[src/rtl/alu_pkg.sv]
// Shared ALU-side types and sizing for the operand fetch stage.
// Operand forwarding is selected at build time by OPERAND_BYPASS_EN.
package alu_pkg;

  localparam int DATA_W = 16;
  localparam int NREGS  = 8;
  localparam int ADDR_W = $clog2(NREGS);

  typedef logic [1:0]        alu_op_t;
  typedef logic [ADDR_W-1:0] reg_idx_t;
  typedef logic [DATA_W-1:0] data_t;

  localparam alu_op_t OP_ADD = 2'b00;
  localparam alu_op_t OP_SUB = 2'b01;
  localparam alu_op_t OP_AND = 2'b10;
  localparam alu_op_t OP_OR  = 2'b11;

endpackage

[src/rtl/operand_fetch_if.sv]
// Issue, write-back and ALU-operand signals of the operand fetch stage.
// master drives issue/write-back/out_ready; slave is the stage itself.
interface operand_fetch_if;
  import alu_pkg::*;

  logic     in_valid;
  logic     in_ready;
  alu_op_t  in_op;
  reg_idx_t in_rs_a;
  reg_idx_t in_rs_b;
  reg_idx_t in_rd;
  logic     in_use_imm;
  data_t    in_imm;

  logic     wb_en;
  reg_idx_t wb_addr;
  data_t    wb_data;

  logic     out_valid;
  logic     out_ready;
  alu_op_t  ctrl;
  data_t    input_a;
  data_t    input_b;
  reg_idx_t out_rd;

  modport master (
    output in_valid, in_op, in_rs_a, in_rs_b, in_rd, in_use_imm, in_imm,
    output wb_en, wb_addr, wb_data, out_ready,
    input  in_ready, out_valid, ctrl, input_a, input_b, out_rd
  );

  modport slave (
    input  in_valid, in_op, in_rs_a, in_rs_b, in_rd, in_use_imm, in_imm,
    input  wb_en, wb_addr, wb_data, out_ready,
    output in_ready, out_valid, ctrl, input_a, input_b, out_rd
  );

endinterface

[src/rtl/operand_fetch_regfile.sv]
// General register file: two combinational read ports, one synchronous
// write port, R0 hardwired to zero.
module operand_fetch_regfile
  import alu_pkg::*;
(
  input  logic     clk,
  input  logic     rst_n,
  input  logic     i_wb_en,
  input  reg_idx_t i_wb_addr,
  input  data_t    i_wb_data,
  input  reg_idx_t i_rd_addr_a,
  input  reg_idx_t i_rd_addr_b,
  output data_t    o_rd_data_a,
  output data_t    o_rd_data_b
);

  data_t r_regs [NREGS];

  // Entry 0 is never written; the read mux forces zero regardless.
  always_ff @(posedge clk or negedge rst_n) begin
    if (!rst_n) begin
      for (int i = 0; i < NREGS; i++) begin
        r_regs[i] <= '0;
      end
    end else if (i_wb_en && (i_wb_addr != '0)) begin
      r_regs[i_wb_addr] <= i_wb_data;
    end
  end

  assign o_rd_data_a = (i_rd_addr_a == '0) ? '0 : r_regs[i_rd_addr_a];
  assign o_rd_data_b = (i_rd_addr_b == '0) ? '0 : r_regs[i_rd_addr_b];

endmodule

[src/rtl/operand_fetch.sv]
// Operand fetch stage ahead of the ALU: register read, immediate select and a
// registered valid/ready output. Define OPERAND_BYPASS_EN for write-first reads.
module operand_fetch
  import alu_pkg::*;
(
  input logic            clk,
  input logic            rst_n,
  operand_fetch_if.slave bus
);

  data_t    w_rf_a;
  data_t    w_rf_b;
  data_t    w_op_a;
  data_t    w_fwd_b;
  data_t    w_op_b;
  logic     w_in_ready;
  logic     w_accept;

  logic     r_out_valid;
  alu_op_t  r_ctrl;
  data_t    r_input_a;
  data_t    r_input_b;
  reg_idx_t r_out_rd;

  operand_fetch_regfile u_regfile (
    .clk         (clk),
    .rst_n       (rst_n),
    .i_wb_en     (bus.wb_en),
    .i_wb_addr   (bus.wb_addr),
    .i_wb_data   (bus.wb_data),
    .i_rd_addr_a (bus.in_rs_a),
    .i_rd_addr_b (bus.in_rs_b),
    .o_rd_data_a (w_rf_a),
    .o_rd_data_b (w_rf_b)
  );

`ifdef OPERAND_BYPASS_EN
  logic w_hit_a;
  logic w_hit_b;

  // A write landing on the same edge as the accept wins over the stored value.
  assign w_hit_a = bus.wb_en && (bus.wb_addr != '0) && (bus.wb_addr == bus.in_rs_a);
  assign w_hit_b = bus.wb_en && (bus.wb_addr != '0) && (bus.wb_addr == bus.in_rs_b);
  assign w_op_a  = w_hit_a ? bus.wb_data : w_rf_a;
  assign w_fwd_b = w_hit_b ? bus.wb_data : w_rf_b;
`else
  assign w_op_a  = w_rf_a;
  assign w_fwd_b = w_rf_b;
`endif

  assign w_op_b     = bus.in_use_imm ? bus.in_imm : w_fwd_b;
  assign w_in_ready = !r_out_valid || bus.out_ready;
  assign w_accept   = bus.in_valid && w_in_ready;

  // Operands are snapshotted at accept; data holds after drain.
  always_ff @(posedge clk or negedge rst_n) begin
    if (!rst_n) begin
      r_out_valid <= 1'b0;
      r_ctrl      <= '0;
      r_input_a   <= '0;
      r_input_b   <= '0;
      r_out_rd    <= '0;
    end else if (w_accept) begin
      r_out_valid <= 1'b1;
      r_ctrl      <= bus.in_op;
      r_input_a   <= w_op_a;
      r_input_b   <= w_op_b;
      r_out_rd    <= bus.in_rd;
    end else if (bus.out_ready) begin
      r_out_valid <= 1'b0;
    end
  end

  assign bus.in_ready  = w_in_ready;
  assign bus.out_valid = r_out_valid;
  assign bus.ctrl      = r_ctrl;
  assign bus.input_a   = r_input_a;
  assign bus.input_b   = r_input_b;
  assign bus.out_rd    = r_out_rd;

endmodule

[src/flat_wrapper.sv]
// flat-port wrapper written by rule: the top's interface ports become plain ports
module operand_fetch_flat import alu_pkg::*;
  (clk, rst_n, bus_in_valid, bus_in_op, bus_in_rs_a, bus_in_rs_b, bus_in_rd, bus_in_use_imm, bus_in_imm, bus_wb_en, bus_wb_addr, bus_wb_data, bus_out_ready, bus_in_ready, bus_out_valid, bus_ctrl, bus_input_a, bus_input_b, bus_out_rd);
  operand_fetch_if bus_i ();
  input logic clk;
  input logic rst_n;
  input wire logic [$bits(bus_i.in_valid)-1:0] bus_in_valid;
  input wire logic [$bits(bus_i.in_op)-1:0] bus_in_op;
  input wire logic [$bits(bus_i.in_rs_a)-1:0] bus_in_rs_a;
  input wire logic [$bits(bus_i.in_rs_b)-1:0] bus_in_rs_b;
  input wire logic [$bits(bus_i.in_rd)-1:0] bus_in_rd;
  input wire logic [$bits(bus_i.in_use_imm)-1:0] bus_in_use_imm;
  input wire logic [$bits(bus_i.in_imm)-1:0] bus_in_imm;
  input wire logic [$bits(bus_i.wb_en)-1:0] bus_wb_en;
  input wire logic [$bits(bus_i.wb_addr)-1:0] bus_wb_addr;
  input wire logic [$bits(bus_i.wb_data)-1:0] bus_wb_data;
  input wire logic [$bits(bus_i.out_ready)-1:0] bus_out_ready;
  output wire logic [$bits(bus_i.in_ready)-1:0] bus_in_ready;
  output wire logic [$bits(bus_i.out_valid)-1:0] bus_out_valid;
  output wire logic [$bits(bus_i.ctrl)-1:0] bus_ctrl;
  output wire logic [$bits(bus_i.input_a)-1:0] bus_input_a;
  output wire logic [$bits(bus_i.input_b)-1:0] bus_input_b;
  output wire logic [$bits(bus_i.out_rd)-1:0] bus_out_rd;
  assign bus_i.in_valid = bus_in_valid;
  assign bus_i.in_op = bus_in_op;
  assign bus_i.in_rs_a = bus_in_rs_a;
  assign bus_i.in_rs_b = bus_in_rs_b;
  assign bus_i.in_rd = bus_in_rd;
  assign bus_i.in_use_imm = bus_in_use_imm;
  assign bus_i.in_imm = bus_in_imm;
  assign bus_i.wb_en = bus_wb_en;
  assign bus_i.wb_addr = bus_wb_addr;
  assign bus_i.wb_data = bus_wb_data;
  assign bus_i.out_ready = bus_out_ready;
  assign bus_in_ready = bus_i.in_ready;
  assign bus_out_valid = bus_i.out_valid;
  assign bus_ctrl = bus_i.ctrl;
  assign bus_input_a = bus_i.input_a;
  assign bus_input_b = bus_i.input_b;
  assign bus_out_rd = bus_i.out_rd;
  operand_fetch u_core (.clk(clk), .rst_n(rst_n), .bus(bus_i));
endmodule
[config.mk]
export PLATFORM = asap7
export DESIGN_NAME = operand_fetch_flat
export DESIGN_NICKNAME = d
export VERILOG_FILES = /design/src/rtl/alu_pkg.sv /design/src/rtl/operand_fetch_if.sv /design/src/rtl/operand_fetch_regfile.sv /design/src/rtl/operand_fetch.sv /design/src/flat_wrapper.sv
export SDC_FILE = /design/constraint.sdc
export NUM_CORES = 1
export LEC_CHECK = 0
export BUFFER_PORTS_ARGS = -buffer_cell BUFx2_ASAP7_75t_R
export CAP_MARGIN = 20
export CORE_MARGIN = 1.2
export CORE_UTILIZATION = 45
export CORNER = BC
export CTS_CLUSTER_DIAMETER = 8
export DETAILED_ROUTE_END_ITERATION = 8
export PLACE_DENSITY = 0.65
export SLEW_MARGIN = 10
export SYNTH_ARGS = -nofsm -noshare
export SYNTH_HDL_FRONTEND = slang
export SYNTH_SLANG_ARGS = --single-unit
[constraint.sdc]
# times in ps, capacitances in fF
create_clock -name clk -period 255 [get_ports clk]
set_clock_uncertainty 5 [all_clocks]
set_input_delay 0 -clock clk [delete_from_list [all_inputs] [get_ports clk]]
set_output_delay 0 -clock clk [all_outputs]
set_load 2 [all_outputs]
[asap7_excerpts/config.mk]
# From asap7/config.mk (excerpt)
# The design's config.mk overrides what is set with ?=.
export DONT_USE_CELLS          = *x1p*_ASAP7* *xp*_ASAP7*
export DONT_USE_CELLS          += SDF* ICG*
export PLACE_DENSITY ?= 0.60
export MIN_ROUTING_LAYER       ?= M2
export MIN_CLK_ROUTING_LAYER   ?= M4
export MAX_ROUTING_LAYER       ?= M7
[asap7_excerpts/tech.lef]
# From asap7/lef/asap7_tech_1x_201209.lef (excerpt)
LAYER M2
  TYPE ROUTING ;
  DIRECTION HORIZONTAL ;
  WIDTH 0.018 ;
  PITCH 0.045 0.036 ;
END M2
LAYER M3
  TYPE ROUTING ;
  DIRECTION VERTICAL ;
  PITCH 0.036 ;
  WIDTH 0.018 ;
END M3
LAYER M4
  TYPE ROUTING ;
  DIRECTION HORIZONTAL ;
  PITCH 0.048 ;
  WIDTH 0.024 ;
END M4
LAYER M5
  TYPE ROUTING ;
  DIRECTION VERTICAL ;
  PITCH 0.048 ;
  WIDTH 0.024 ;
END M5
LAYER M6
  TYPE ROUTING ;
  DIRECTION HORIZONTAL ;
  PITCH 0.064 ;
  WIDTH 0.032 ;
END M6
LAYER M7
  TYPE ROUTING ;
  DIRECTION VERTICAL ;
  PITCH 0.064 ;
  WIDTH 0.032 ;
  TYPE ROUTING ;
  DIRECTION VERTICAL ;
END M7
# From asap7/lef/asap7sc7p5t_28_R_1x_220121a.lef (excerpt)
SITE asap7sc7p5t
  CLASS CORE ;
  SIZE 0.054 BY 0.270 ;
END asap7sc7p5t
[asap7_excerpts/setRC.tcl]
# From asap7/setRC.tcl (excerpt)
# kohm/um and fF/um, for estimates until the routed wires are extracted.
set_layer_rc -layer M2 -resistance 4.62311E-02 -capacitance 1.84542E-01
set_layer_rc -layer M3 -resistance 3.63251E-02 -capacitance 1.53955E-01
set_layer_rc -layer M4 -resistance 2.03083E-02 -capacitance 1.89434E-01
set_layer_rc -layer M5 -resistance 1.93005E-02 -capacitance 1.71593E-01
set_layer_rc -layer M6 -resistance 1.18619E-02 -capacitance 1.76146E-01
set_layer_rc -layer M7 -resistance 1.25311E-02 -capacitance 1.47030E-01
set_wire_rc -signal -resistance 3.23151E-02 -capacitance 1.73323E-01
set_wire_rc -clock -resistance 5.13971E-02 -capacitance 1.44549E-01
[asap7_excerpts/cells.lib]
/* Excerpt of the cell library that the flow read, with its values unchanged. It holds, for a
   selection of cell families, the type with the most total area after synthesis (run 1). Some cells
   of the worst setup path after synthesis (run 1) are included. Delay tables are given for some
   arcs of that path. All files have the units and conditions of the first. Everything else is left
   out. */
/* asap7/lib/NLDM/asap7sc7p5t_AO_RVT_FF_nldm_211120.lib.gz */
library (asap7sc7p5t_AO_RVT_FF_nldm_211120) {
  delay_model : table_lookup;
  capacitive_load_unit (1,ff);
  leakage_power_unit : "1pW";
  time_unit : "1ps";
  voltage_unit : "1V";
  input_threshold_pct_fall : 50;
  input_threshold_pct_rise : 50;
  nom_temperature : 0;
  nom_voltage : 0.77;
  output_threshold_pct_fall : 50;
  output_threshold_pct_rise : 50;
  slew_lower_threshold_pct_fall : 10;
  slew_lower_threshold_pct_rise : 10;
  slew_upper_threshold_pct_fall : 90;
  slew_upper_threshold_pct_rise : 90;
  operating_conditions (PVT_0P77V_0C) {
    process : 1;
    temperature : 0;
    voltage : 0.77;
  }
  lu_table_template (delay_template_7x7_x1) {
    variable_1 : input_net_transition;
    variable_2 : total_output_net_capacitance;
  }
  cell (AO21x1_ASAP7_75t_R) {
    area : 0.08748;
    leakage_power () {
      value : 82.0151;
    }
    pin (Y) {
      direction : output;
      function : "(A1 * A2) + (B)";
    }
    pin (A1) {
      direction : input;
      capacitance : 0.620008;
    }
    pin (A2) {
      direction : input;
      capacitance : 0.634173;
    }
    pin (B) {
      direction : input;
      capacitance : 0.634463;
    }
  }
  cell (AO31x2_ASAP7_75t_R) {
    area : 0.23328;
    pin (Y) {
      direction : output;
      function : "(A1 * A2 * A3) + (B)";
      timing () {
        related_pin : "A1";
        timing_sense : positive_unate;
        timing_type : combinational;
        cell_rise (delay_template_7x7_x1) {
          index_1 ("5, 10, 20, 40, 80, 160, 320");
          index_2 ("1.44, 2.88, 5.76, 11.52, 23.04, 46.08, 92.16");
          values ( \
            "15.3645, 17.9173, 22.3009, 30.2653, 45.6254, 76.0852, 136.887", \
            "16.7614, 19.3147, 23.635, 31.6015, 46.9685, 77.4318, 138.236", \
            "19.2428, 21.7983, 26.1826, 34.1535, 49.5223, 79.9904, 140.799", \
            "22.7915, 25.3844, 29.8431, 37.9518, 53.3946, 83.8712, 144.673", \
            "27.7916, 30.3608, 34.7524, 42.7751, 58.3404, 88.9727, 149.817", \
            "34.4304, 37.1698, 41.6337, 49.5823, 65.0064, 95.8216, 156.8", \
            "43.5723, 46.6831, 51.3657, 59.4291, 74.8202, 105.44, 166.638" \
          );
        }
      }
    }
    pin (A1) {
      direction : input;
      capacitance : 1.23661;
    }
    pin (A2) {
      direction : input;
      capacitance : 1.15767;
    }
    pin (A3) {
      direction : input;
      capacitance : 1.1476;
    }
    pin (B) {
      direction : input;
      capacitance : 0.995971;
    }
  }
}
/* asap7/lib/NLDM/asap7sc7p5t_OA_RVT_FF_nldm_211120.lib.gz */
library (asap7sc7p5t_OA_RVT_FF_nldm_211120) {
  cell (OA211x2_ASAP7_75t_R) {
    area : 0.11664;
    leakage_power () {
      value : 109.87;
    }
    pin (Y) {
      direction : output;
      function : "(A1 * B * C) + (A2 * B * C)";
    }
    pin (A1) {
      direction : input;
      capacitance : 0.541166;
    }
    pin (A2) {
      direction : input;
      capacitance : 0.570419;
    }
    pin (B) {
      direction : input;
      capacitance : 0.437017;
    }
    pin (C) {
      direction : input;
      capacitance : 0.447261;
    }
  }
}
/* asap7/lib/NLDM/asap7sc7p5t_SIMPLE_RVT_FF_nldm_211120.lib.gz */
library (asap7sc7p5t_SIMPLE_RVT_FF_nldm_250407) {
  lu_table_template (delay_template_7x7) {
    variable_1 : input_net_transition;
    variable_2 : total_output_net_capacitance;
  }
  cell (NAND2x1_ASAP7_75t_R) {
    area : 0.08748;
    cell_leakage_power : 73.0228;
    leakage_power () {
      value : 73.0228;
    }
    pin (Y) {
      direction : output;
      function : "(!A) + (!B)";
    }
    pin (A) {
      direction : input;
      capacitance : 1.07898;
    }
    pin (B) {
      direction : input;
      capacitance : 1.08055;
    }
  }
  cell (NOR2x1_ASAP7_75t_R) {
    area : 0.08748;
    cell_leakage_power : 45.8729;
    leakage_power () {
      value : 45.8729;
    }
    pin (Y) {
      direction : output;
      function : "(!A * !B)";
    }
    pin (A) {
      direction : input;
      capacitance : 1.08944;
    }
    pin (B) {
      direction : input;
      capacitance : 1.10419;
    }
  }
  cell (OR2x2_ASAP7_75t_R) {
    area : 0.08748;
    pin (Y) {
      direction : output;
      function : "(A) + (B)";
      timing () {
        related_pin : "A";
        timing_sense : positive_unate;
        timing_type : combinational;
        cell_rise (delay_template_7x7) {
          index_1 ("5, 10, 20, 40, 80, 160, 320");
          index_2 ("1.44, 2.88, 5.76, 11.52, 23.04, 46.08, 92.16");
          values ( \
            "14.2837, 16.639, 20.7911, 28.583, 43.8749, 74.3142, 135.1", \
            "15.8444, 18.1936, 22.3534, 30.1464, 45.4442, 75.8885, 136.702", \
            "18.7859, 21.135, 25.2838, 33.0865, 48.3815, 78.8298, 139.64", \
            "23.0483, 25.4439, 29.649, 37.4877, 52.8024, 83.2469, 144.054", \
            "28.7377, 31.2608, 35.5156, 43.3421, 58.6588, 89.1381, 149.949", \
            "36.1603, 38.9041, 43.3287, 51.2177, 66.4324, 96.8967, 157.765", \
            "45.8217, 48.9425, 53.7418, 61.7519, 76.9515, 107.409, 168.211" \
          );
        }
      }
    }
    pin (A) {
      direction : input;
      capacitance : 0.574119;
    }
    pin (B) {
      direction : input;
      capacitance : 0.572042;
    }
  }
}
/* asap7/lib/NLDM/asap7sc7p5t_SEQ_RVT_FF_nldm_220123.lib */
library (asap7sc7p5t_SEQ_RVT_FF_nldm_220123) {
  cell (DFFASRHQNx1_ASAP7_75t_R) {
    area : 0.37908;
    leakage_power () {
      value : 190.671;
    }
    pin (QN) {
      direction : output;
      function : "IQN";
    }
    pin (CLK) {
      direction : input;
      capacitance : 0.503152;
    }
    pin (D) {
      direction : input;
      capacitance : 0.623429;
    }
    pin (RESETN) {
      direction : input;
      capacitance : 0.802909;
    }
    pin (SETN) {
      direction : input;
      capacitance : 1.16446;
    }
    ff (IQN,IQNN) {
      clear : "!SETN";
      clocked_on : "CLK";
      next_state : "!D";
      preset : "!RESETN";
    }
  }
}
Cells and area after synthesis (run 1), for the excerpt's cell types
{ "synth_cell_usage": {"columns": ["cell", "count", "total_area_um2"], "rows": [
  ["DFFASRHQNx1", 150, 56.862],
  ["AO21x1", 148, 12.947],
  ["NOR2x1", 111, 9.710],
  ["NAND2x1", 98, 8.573],
  ["OA211x2", 65, 7.582],
  ["AO31x2", 16, 3.732],
  ["OR2x2", 1, 0.087],
  ["types not in the excerpt (18)", 334, 27.775],
  ["all cells", 923, 127.269]
]} }

Cell delays on the worst setup path before layout (run 1)
No wires, ideal clock.
{ "synth_path_start": {"path_type": "reg-to-reg", "launch_clk_at_ps": 0.0} }
{ "synth_path_arcs": {"columns": ["cell", "pins", "edges", "input_slew_ps", "load_cap_fF", "arc_delay_ps"], "rows": [
  ["DFFASRHQNx1", "CLK->QN", "rise->rise", 0.0, 1.25, 38.0],
  ["OR2x2", "A->Y", "rise->rise", 17.1, 1.33, 17.8],
  ["BUFx6f", "A->Y", "rise->rise", 7.8, 5.85, 13.8],
  ["AND2x2", "B->Y", "rise->rise", 9.2, 0.69, 14.5],
  ["BUFx3", "A->Y", "rise->rise", 6.3, 8.01, 18.6],
  ["BUFx3", "A->Y", "rise->rise", 19.1, 12.20, 26.0],
  ["AO31x2", "A1->Y", "rise->rise", 27.4, 0.62, 19.1]
]} }
{ "synth_path_end": {"t_arrival_ps": 147.8, "t_required_ps": 235.3, "path_slack_ps": 87.5} }

==> impl_metrics.py, run 1 <==
metrics = {
    "logic_synthesis": {
        "synthTopCellsByArea": "DFFASRHQNx1, AO21x1, NOR2x1",
        "ys.flop_type": "DFFASRHQNx1",
        "ys_seq_area_share_pct": 44.7,
        "syn_avg_cell_area_um2": 0.138,
        "synthesis.instances": 923,
        "synth.distinct_cells": 25,
        "yosysMostFrequentCell": "DFFASRHQNx1",
        "synth_warnings": 1,
        "post_synth_most_frequent_cells": "DFFASRHQNx1, AO21x1, INVx1",
        "ys_seq_elements": 150,
        "syn_area_um2": 127,
        "postSynth.asyncResetShare_pct": 100,
        "yosysTopAreaCell": "DFFASRHQNx1",
        "synth_top_area_share_pct": 44.7,
    },
    "cts": {
        "clock_latency_ps": 64,
        "h-tree-depth": 4,
        "clk_path_buf_depth": 2,
        "root_buffer": "BUFx4",
        "post-cts-setup-buffer-count": 0,
        "cts.sinks": 150,
        "cts_made_buffers": 17,
        "clkTransAtPathRegs_ps": 14,
        "cts_tree": "done",
        "cts_resized": 0,
    },
    "cells_and_area": {
        "diodes": 0,
        "drive_above_1_share_pct": 36.2,
        "final_cells": 1474,
        "area_delta_synth_final_pct": 26.7,
        "final_nets": 1391,
        "fillers": 1470,
        "final_util_pct": 58.5,
    },
    "floorplanning": {
        "dieArea_um2": 369,
        "fp.dieH_um": 19.2,
        "ios": 91,
        "rows": 61,
        "core-area_um2": 276,
        "die_x_um": 19.2,
        "initial_core_util_pct": 46.2,
    },
    "placement": {
        "gp_congestion": 0.549,
        "hpwlAfterDp_um": 2120,
        "port_buffers": 90,
        "dp_cells": 1234,
    },
    "worst_setup_path": {
        "arrival_ps": 264,
        "crit_path_start_kind": "flip-flop",
        "cp-end-kind": "flip-flop",
        "criticalPathCategory": "flip-flop to flip-flop",
        "required_ps": 299,
        "cp_max_fo": 25,
        "r2r_cells": 7,
    },
    "detailed_routing": {
        "num_vias": 10400,
        "antenna_left": 0,
        "viasPerCell": 7.03,
        "drtIter0Drc": 257,
        "drc": 0,
        "drt_first_pass_iters": 4,
        "totalWireLength_um": 3330,
        "wl_per_cell_um": 2.26,
    },
    "grt": {
        "gr-total-overflow": 0,
        "grt_pass1_wl_um": 5060,
        "grt_pass1_vias": 9147,
        "grt_max_degree": 45,
        "grt_usage_pct": 10.9,
    },
    "sta": {
        "drv_slew": 0,
        "fin_crit_sh_pct": 86.6,
        "tightest_slew_ps": 142,
        "grt_setup_unrepaired": "false",
        "setup_violations": 0,
        "post-route-min-period_ps": 221,
        "hold_violations": 0,
        "clock.fmax_mhz": 4530,
        "max-slew-margin-rel_pct": 55.7,
        "fin_setup_tns_ps": 0,
    },
    "outcome": {
        "status": "complete, no violations",
    },
    "pwr": {
        "ir_drop_mv": 5.76,
        "power_density_nw_per_um2": 18300,
        "leakage_uw": 0.0761,
    },
    "min_path": {
        "hold_depth": 6,
        "min_path_type": "primary input to flip-flop",
    },
    "job": {
        "drv_cap": 0,
    },
}
[final timing paths]
kind                                             start                           end  slack [ps]
max in group asynchronous                        rst_n   u_core.u_regfile.r_regs[32]         161
hold reg to reg            u_core.u_regfile.r_regs[62]   u_core.u_regfile.r_regs[62]          43
hold / removal                          bus_wb_data[9]   u_core.u_regfile.r_regs[25]           1
min in group asynchronous                        rst_n  u_core.u_regfile.r_regs[103]           3
setup / recovery                  u_core.bus.out_valid         u_core.bus.input_b[0]          34
setup reg to reg                  u_core.bus.out_valid         u_core.bus.input_b[0]          34
[critical path: stages (launching register included)]
cell and delay, ps:
DFFASRHQNx1 44, OR2x2 26, NAND2x2 36, BUFx3 32
AO21x1 15, BUFx2 13, AO32x1 17, BUFx2 13
[report_power, final]
| group | switching (uW) | internal (uW) |
|---|---|---|
| logic | 425 | 505 |
| registers | 150 | 998 |
| clock network | 444 | 427 |
| total | 1020 | 1930 |
[cell type report]
cell class	instances	area, um^2	share of cell area (%)
Multi-Input combinational cell	585	58.4	36.2
Sequential cell	150	56.9	35.3
Timing Repair Buffer	321	24.1	14.9
Tie cell	150	6.56	4.07
Inverter	114	5.02	3.11
Tap cell	122	3.56	2.21
Clock inverter	15	3.41	2.12
Clock buffer	17	3.37	2.09
[layer usage]
layer	track usage, %	vias up	wire length (um)
M1	-	3810	-
M2	28.5	5700	1280
M3	21.1	801	1550
M4	2.21	53	441
M5	1.83	2	56
M6	0	0	0
M7	0	-	0
[timing repair]
action                     in CTS  in global routing
setup endpoints to repair       0                  0
hold endpoints to repair      300                  0
hold buffers                  208                  0
[registers in the layout (all words and copies together) (netlist names)]
register	cells
u_core.bus.input_a	16
u_core.bus.out_valid	1
u_core.bus.ctrl	2
u_core.bus.out_rd	3
u_core.bus.input_b	16
u_core.u_regfile.r_regs	112
[placed cells by master (no fill, tap or decap), types with 2 or more instances in the layout]
cell / n
AO31x2: 16
AO32x1: 16
AND2x2: 19
NAND2x1: 98
BUFx6f: 6
CKINVDCx6p67: 5
INVx2: 2
OR4x1: 2
OR3x1: 33
BUFx3: 18
AND3x1: 6
AND4x1: 5
OA211x2: 65
TIEHIx1: 150
BUFx10: 16
AO21x1: 148
INVx1: 112
DFFASRHQNx1: 150
AO221x1: 31
OA21x2: 32
NOR2x1: 111
CKINVDCx8: 2
BUFx2: 297
INVx5: 6
[metrics by stage]
stage / total power, uW / setup WS, ps / instance area [um^2] / hold slack, ps
4_1_cts: 2950 / 39.1 / 161 / 0.135
2_1_floorplan: 1830 / 87.5 / 134 / -21.9
3_3_place_gp: 1980 / 65.4 / 139 / 7.81
3_5_place_dp: 1980 / 62.3 / 139 / 8.36
5_1_grt: 3040 / 28.7 / 161 / 0.542
6_report: 2950 / 34.2 / 161 / 0.993
[logic make-up (layout without fill, tap and decap cells)]
group | count (synthesis) | in the layout | synth area share, %
other cells | 1 | 150 | 0.0344
buf+inv | 187 | 467 | 9.43
simple gates | 277 | 277 | 19.2
compound gates | 308 | 308 | 26.6
flops | 150 | 150 | 44.7
Note: power is estimated with default switching activity, not from simulation.
==> run 2: changes to the inputs <==
--- a/config.mk
+++ b/config.mk
@@ -12,8 +12,10 @@
 export CORNER = BC
 export CTS_CLUSTER_DIAMETER = 8
 export DETAILED_ROUTE_END_ITERATION = 8
-export PLACE_DENSITY = 0.65
+export GPL_TIMING_DRIVEN = 0
 export SLEW_MARGIN = 10
 export SYNTH_ARGS = -nofsm -noshare
 export SYNTH_HDL_FRONTEND = slang
+export SYNTH_HIERARCHICAL = 1
+export SYNTH_MINIMUM_KEEP_SIZE = 0
 export SYNTH_SLANG_ARGS = --single-unit
==> run 2 against run 1 <==
  * Total power fell by 1.7%
  * Via count rose by 12%
  * Synthesized cell count rose by 6.9%
  * Design area rose by 7.7%
==> impl_metrics.py, run 2 <==
metrics = {
    "cells_and_area": {
        "fin_area_um2": 174,
        "diodes": 0,
        "final_nets": 1512,
        "final_cell_mix": "BUFx2, INVx1, DFFASRHQNx1, TIEHIx1, NAND2x1",
        "area_delta_synth_final_pct": 28.2,
        "regMostFlops": "u_core/u_regfile/r_regs",
        "largest_reg_flops": 112,
        "drive_above_1_share_pct": 44.6,
        "final_cells": 1599,
        "final_common_cell": "BUFx2",
    },
    "logic_synthesis": {
        "syn_area_um2": 135,
        "ys_seq_area_share_pct": 42.0,
        "synthTopCellsByArea": "DFFASRHQNx1, NAND2x1, AO21x1",
        "yosysTopAreaCell": "DFFASRHQNx1",
        "synthesis.instances": 987,
        "yosysMostFrequentCell": "INVx1",
        "synth_xor_area_share_pct": 0,
        "post_synth_most_frequent_cells": "INVx1, DFFASRHQNx1, NAND2x1",
        "ys_seq_elements": 150,
        "synth-adder-area-share_pct": 0,
        "synthSimpleGateAreaFrac_pct": 18.4,
        "syn_avg_cell_area_um2": 0.137,
        "synth_compound_area_share_pct": 28.9,
        "postSynth.asyncResetShare_pct": 100,
        "synth_comb_area_leader": "compound AO/OA/AOI/OAI gates",
        "synth_top_area_share_pct": 42.0,
        "synth_warnings": 34,
        "synth.distinct_cells": 29,
        "ys.flop_type": "DFFASRHQNx1",
    },
    "floorplanning": {
        "core-area_um2": 294,
        "ios": 91,
        "die_x_um": 19.8,
        "fp.dieH_um": 19.8,
        "rows": 63,
        "dieArea_um2": 390,
        "initial_core_util_pct": 46.1,
    },
    "grt": {
        "grt_usage_pct": 12.2,
        "grt_max_degree": 68,
        "grt_pass1_vias": 9986,
        "grt_pass1_wl_um": 5840,
        "gr-total-overflow": 0,
    },
    "sta": {
        "drv_slew": 0,
        "grt_setup_unrepaired": "false",
        "max-slew-margin-rel_pct": 50.8,
        "setup_violations": 0,
        "hold_violations": 0,
        "fin_setup_tns_ps": 0,
        "clock.fmax_mhz": 5000,
        "whs_ps": 2.93,
        "post-route-min-period_ps": 200,
        "fin_crit_sh_pct": 78.5,
        "tightest_slew_ps": 158,
    },
    "pwr": {
        "power_frac_comb_pct": 33.5,
        "p_int_uw": 1900,
        "power_density_nw_per_um2": 16700,
        "switchingPower_uw": 1000,
        "ir_drop_mv": 5.41,
        "leakage_uw": 0.0837,
        "power_frac_seq_pct": 36.8,
        "p_sw_share_pct": 34.5,
        "clockPowerShare_pct": 29.8,
    },
    "cts": {
        "cts_made_buffers": 17,
        "root_buffer": "BUFx4",
        "clk_path_buf_depth": 2,
        "clkTransAtPathRegs_ps": 15,
        "cts.sinks": 150,
        "clock_latency_ps": 64,
        "h-tree-depth": 4,
        "cts_tree": "done",
    },
    "worst_setup_path": {
        "cp-end-kind": "flip-flop",
        "required_ps": 298,
        "cp_max_fo": 3,
        "r2r_cells": 8,
        "r2r_slack_ps": 55,
        "arrival_ps": 244,
        "crit_path_start_kind": "flip-flop",
        "r2r_end": "u_core/bus.input_b[5]",
        "reg2reg_from": "u_core/u_regfile/r_regs[5]",
        "criticalPathCategory": "flip-flop to flip-flop",
    },
    "detailed_routing": {
        "antenna_left": 0,
        "num_vias": 11600,
        "wl_per_cell_um": 2.48,
        "drt_first_pass_iters": 4,
        "totalWireLength_um": 3960,
        "drc": 0,
        "m2_length_um": 1550,
        "dr_wl_m3_um": 1890,
        "viasPerCell": 7.25,
        "top_layer": "M6",
        "m4_length_um": 454,
        "drtIter0Drc": 382,
    },
    "placement": {
        "port_buffers": 85,
        "hpwlAfterDp_um": 2910,
        "gp_congestion": 0.608,
        "dp_cells": 1348,
        "dpl_cell_area_um2": 153,
    },
    "job": {
        "drv_cap": 0,
    },
    "outcome": {
        "status": "complete, no violations",
    },
    "min_path": {
        "min_from": "bus_wb_en",
        "hold_depth": 5,
        "whs_endpoint": "u_core/u_regfile/r_regs[35]",
        "min_path_type": "primary input to flip-flop",
    },
}
==> run 2: changes by cell type after synthesis, sizes merged, moves of 32 or more <==
cell	before	now
INV	114	158
NOR2	112	17
AND5	0	32
OA222	0	32
OA21	32	65
AND4	5	49
==> run 2: how the worst max path moves through the flow <==
stage | start | endpoint | slack, ps | cells after the start
6_report | u_core/u_regfile/r_regs[5] | u_core/bus.input_b[5] | 55 | 8
2_1_floorplan | u_core/u_regfile/r_regs[78] | u_core/bus.input_b[14] | 97 | 6
5_1_grt | u_core/u_regfile/r_regs[14] | u_core/bus.input_b[14] | 52 | 8
3_5_place_dp | bus_in_rs_b[1] | u_core/bus.input_b[7] | 83 | 8
3_3_place_gp | rst_n | u_core/u_regfile/r_regs[89] | 45 | 1
4_1_cts | u_core/u_regfile/r_regs[10] | u_core/bus.input_b[10] | 59 | 8
==> run 2: logic make-up (layout without fill, tap and decap cells) <==
group | after synthesis | after routing
AOI/OAI and AO/OA | 326 | 326
and+or+nand+nor | 263 | 263
other | 2 | 150
DFF | 150 | 150
buffers and inverters | 246 | 584
==> run 2: timing repair <==
action	4_1_cts	5_1_grt
resized for setup	0	0
endpoints found under the hold margin	300	0
setup buffers	0	0
hold buffers	219	0
==> run 2: layout make-up <==
type                            count  area, um^2
Timing Repair Buffer              306        22.8
Fill cell                        1663         120
Tie cell                          150        6.56
Clock inverter                     12        1.31
Inverter                          158        6.98
Multi-Input combinational cell    589        64.1
Clock buffer                       20        3.91
Buffer                             88        7.46
Sequential cell                   150        56.9
Tap cell                          126        3.67
==> run 2: critical path, stage by stage (launching register included) <==
cell,delay (ps)
DFFASRHQNx1,54
NAND2x1,16
OA21x2,18
OA222x2,26
INVx1,6
OA211x2,21
BUFx2,15
AOI21x1,8
BUFx2,14
==> run 2: stage by stage <==
stage	total power (uW)	utilization, %	worst slack, ps
after floorplan	1730	-	97.3
after global placement	1930	51.7	45.3
after detailed placement	1930	51.9	83.1
after CTS	2890	59.1	58.8
after global routing	2980	59.1	51.6
final	2900	59.1	54.9
==> run 2: power by group through the flow <==
stage	combinational, uW	sequential, uW	clock (uW)
after floorplan	668	1060	0
after global placement	842	1080	0
after detailed placement	851	1080	0
after CTS	960	1070	863
after global routing	1010	1080	893
final	971	1070	863
==> run 2: layer usage <==
| metal | GRT usage, % | vias to the layer above |
|---|---|---|
| M1 | - | 4240 |
| M2 | 30.3 | 6481 |
| M3 | 24.4 | 799 |
| M4 | 2.85 | 65 |
| M5 | 2.15 | 4 |
| M6 | 0 | 0 |
| M7 | 0 | - |
==> run 3: changes to the inputs <==
==> constraint.sdc (replaced) <==
# times in ps, capacitances in fF
create_clock -name clk -period 200 [get_ports clk]
set_clock_uncertainty 5 [all_clocks]
set_input_delay 0 -clock clk [delete_from_list [all_inputs] [get_ports clk]]
set_output_delay 0 -clock clk [all_outputs]
set_load 2 [all_outputs]
==> run 3 against run 2 <==
  * Via count is 0.17% higher
  * Design area up 1.1%
  * Die area unchanged
  * Hold slack better by 0.058 ps
  * Combinational power up 34%
==> impl_metrics.py, run 3 (synthesis results as in run 2) <==
metrics = {
    "worst_setup_path": {
        "crit_path_start_kind": "flip-flop",
        "crit_family": "compound AO/OA/AOI/OAI gates",
        "cp_max_fo": 3,
        "cp_slowest_stage_delay_ps": 54,
        "r2r_slack_ps": 3,
        "arrival_ps": 242,
        "r2r_cells": 8,
        "crit_buf_inv": 3,
        "required_ps": 245,
        "path_depth": 8,
        "criticalPathCategory": "flip-flop to flip-flop",
        "cp-end-kind": "flip-flop",
        "cpMaxStageDelayCell": "DFFASRHQNx1",
        "r2r_end": "u_core/bus.input_b[4]",
        "cp_cell_sequence": "NAND2x1 > OA21x2 > OA222x2 > INVx1 > OA211x2 > BUFx2 > AOI21x1 > BUFx2",
        "cpMostUsedCell": "BUFx2",
        "reg2reg_from": "u_core/u_regfile/r_regs[4]",
    },
    "cts": {
        "clock_latency_ps": 64,
        "clk_path_buf_depth": 2,
        "h-tree-depth": 4,
        "cts_tree": "done",
        "cts_resized": 0,
        "root_buffer": "BUFx4",
        "clkTransAtPathRegs_ps": 14,
        "cts.sinks": 150,
        "cts_made_buffers": 17,
    },
    "cells_and_area": {
        "area_delta_synth_final_pct": 29.6,
        "drive_above_1_share_pct": 45.4,
        "final_nets": 1534,
        "final_util_pct": 59.7,
        "largest_reg_flops": 112,
        "diodes": 0,
        "final_cells": 1621,
        "fillers": 1665,
        "final_cell_mix": "BUFx2, INVx1, DFFASRHQNx1, TIEHIx1, NAND2x1",
        "regMostFlops": "u_core/u_regfile/r_regs",
        "final_common_cell": "BUFx2",
    },
    "placement": {
        "hpwlAfterDp_um": 2910,
        "dp_slack_ps": 28.1,
        "gp_congestion": 0.608,
        "port_buffers": 85,
        "dp_cells": 1348,
    },
    "grt": {
        "gr-total-overflow": 0,
        "grt_pass1_wl_um": 5840,
        "grt_usage_pct": 12.2,
        "grt_max_degree": 68,
        "grt_pass1_vias": 9986,
    },
    "sta": {
        "drv_slew": 0,
        "grt_setup_unrepaired": "false",
        "post-route-min-period_ps": 197,
        "setup_violations": 0,
        "fin_ws_ps": 3.26,
        "max-slew-margin-rel_pct": 49.6,
        "tightest_slew_ps": 161,
        "whs_ps": 2.99,
        "fin_crit_sh_pct": 98.4,
        "hold_violations": 0,
        "clock.fmax_mhz": 5080,
    },
    "detailed_routing": {
        "drtIter0Drc": 327,
        "top_layer": "M5",
        "num_vias": 11600,
        "viasPerCell": 7.16,
        "m2_length_um": 1550,
        "antenna_left": 0,
        "drt_first_pass_iters": 4,
        "totalWireLength_um": 3970,
        "m4_length_um": 465,
        "drc": 0,
        "wl_per_cell_um": 2.45,
        "dr_wl_m3_um": 1890,
    },
    "outcome": {
        "status": "complete, no violations",
    },
    "min_path": {
        "hold_depth": 5,
        "min_from": "bus_wb_en",
        "min_path_type": "primary input to flip-flop",
        "whs_endpoint": "u_core/u_regfile/r_regs[35]",
    },
    "floorplanning": {
        "rows": 63,
        "dieArea_um2": 390,
        "die_x_um": 19.8,
        "core-area_um2": 294,
        "fp.dieH_um": 19.8,
        "initial_core_util_pct": 46.1,
        "ios": 91,
    },
    "pwr": {
        "leakage_uw": 0.0853,
        "power_density_nw_per_um2": 21400,
        "total_power_uw": 3750,
        "ir_drop_mv": 7.28,
    },
    "job": {
        "drv_cap": 0,
    },
}
run 3: cell types whose count changed in the layout (fill, tap and decap cells not counted):
cell   change
BUFx3     +22
run 3: routing by layer:
layer / track usage (%) / vias up
M7: 0 / -
M6: 0 / 0
M5: 2.15 / 0
M4: 2.85 / 74
M3: 24.4 / 783
M2: 30.3 / 6468
M1: - / 4284
run 3: power breakdown:
group | leakage [uW] | internal, uW | switching [uW]
registers | 0.0171 | 1210 | 145
logic | 0.0636 | 672 | 625
clock network | 0.00455 | 585 | 516
total | 0.0853 | 2470 | 1290
run 3: cell type report:
| cell class | instances | area (um^2) | share of cell area (%) |
|---|---|---|---|
| tie cells | 150 | 6.56 | 3.74 |
| inverters | 158 | 6.98 | 3.98 |
| repair buffers | 328 | 24.8 | 14.1 |
| plain buffers | 88 | 7.46 | 4.25 |
| multi-input cells | 589 | 64.1 | 36.5 |
| clock inverters | 12 | 1.31 | 0.747 |
| clock buffers | 20 | 3.91 | 2.22 |
| flip-flops and latches | 150 | 56.9 | 32.4 |
| well taps | 126 | 3.67 | 2.09 |
run 3: how the worst max path moves through the flow:
stage                                start                     endpoint  slack [ps]
4_1_cts        u_core/u_regfile/r_regs[10]       u_core/bus.input_b[10]           4
5_1_grt        u_core/u_regfile/r_regs[15]       u_core/bus.input_b[15]         0.1
3_5_place_dp                bus_in_rs_b[1]        u_core/bus.input_b[7]          28
2_1_floorplan  u_core/u_regfile/r_regs[78]       u_core/bus.input_b[14]          42
3_3_place_gp                         rst_n  u_core/u_regfile/r_regs[89]         -10
6_report        u_core/u_regfile/r_regs[4]        u_core/bus.input_b[4]           3
run 3: tightest hold or removal path, stage by stage:
cell and delay (ps):
BUFx2 10, BUFx2 17, NAND2x1 8, OR3x1 30
AO21x1 18
run 3: metrics by stage:
step / instance area [um^2] / TNS (ps)
2_1_floorplan: 142 / 0
3_5_place_dp: 153 / 0
6_report: 176 / 0
5_1_grt: 176 / 0
3_3_place_gp: 152 / -386
4_1_cts: 174 / 0
run 3: timing repair:
action                                  4_1_cts  5_1_grt
endpoints found under the setup margin        0       12
endpoints found under the hold margin       300        0
setup buffers                                 0       22
hold buffers                                219        0
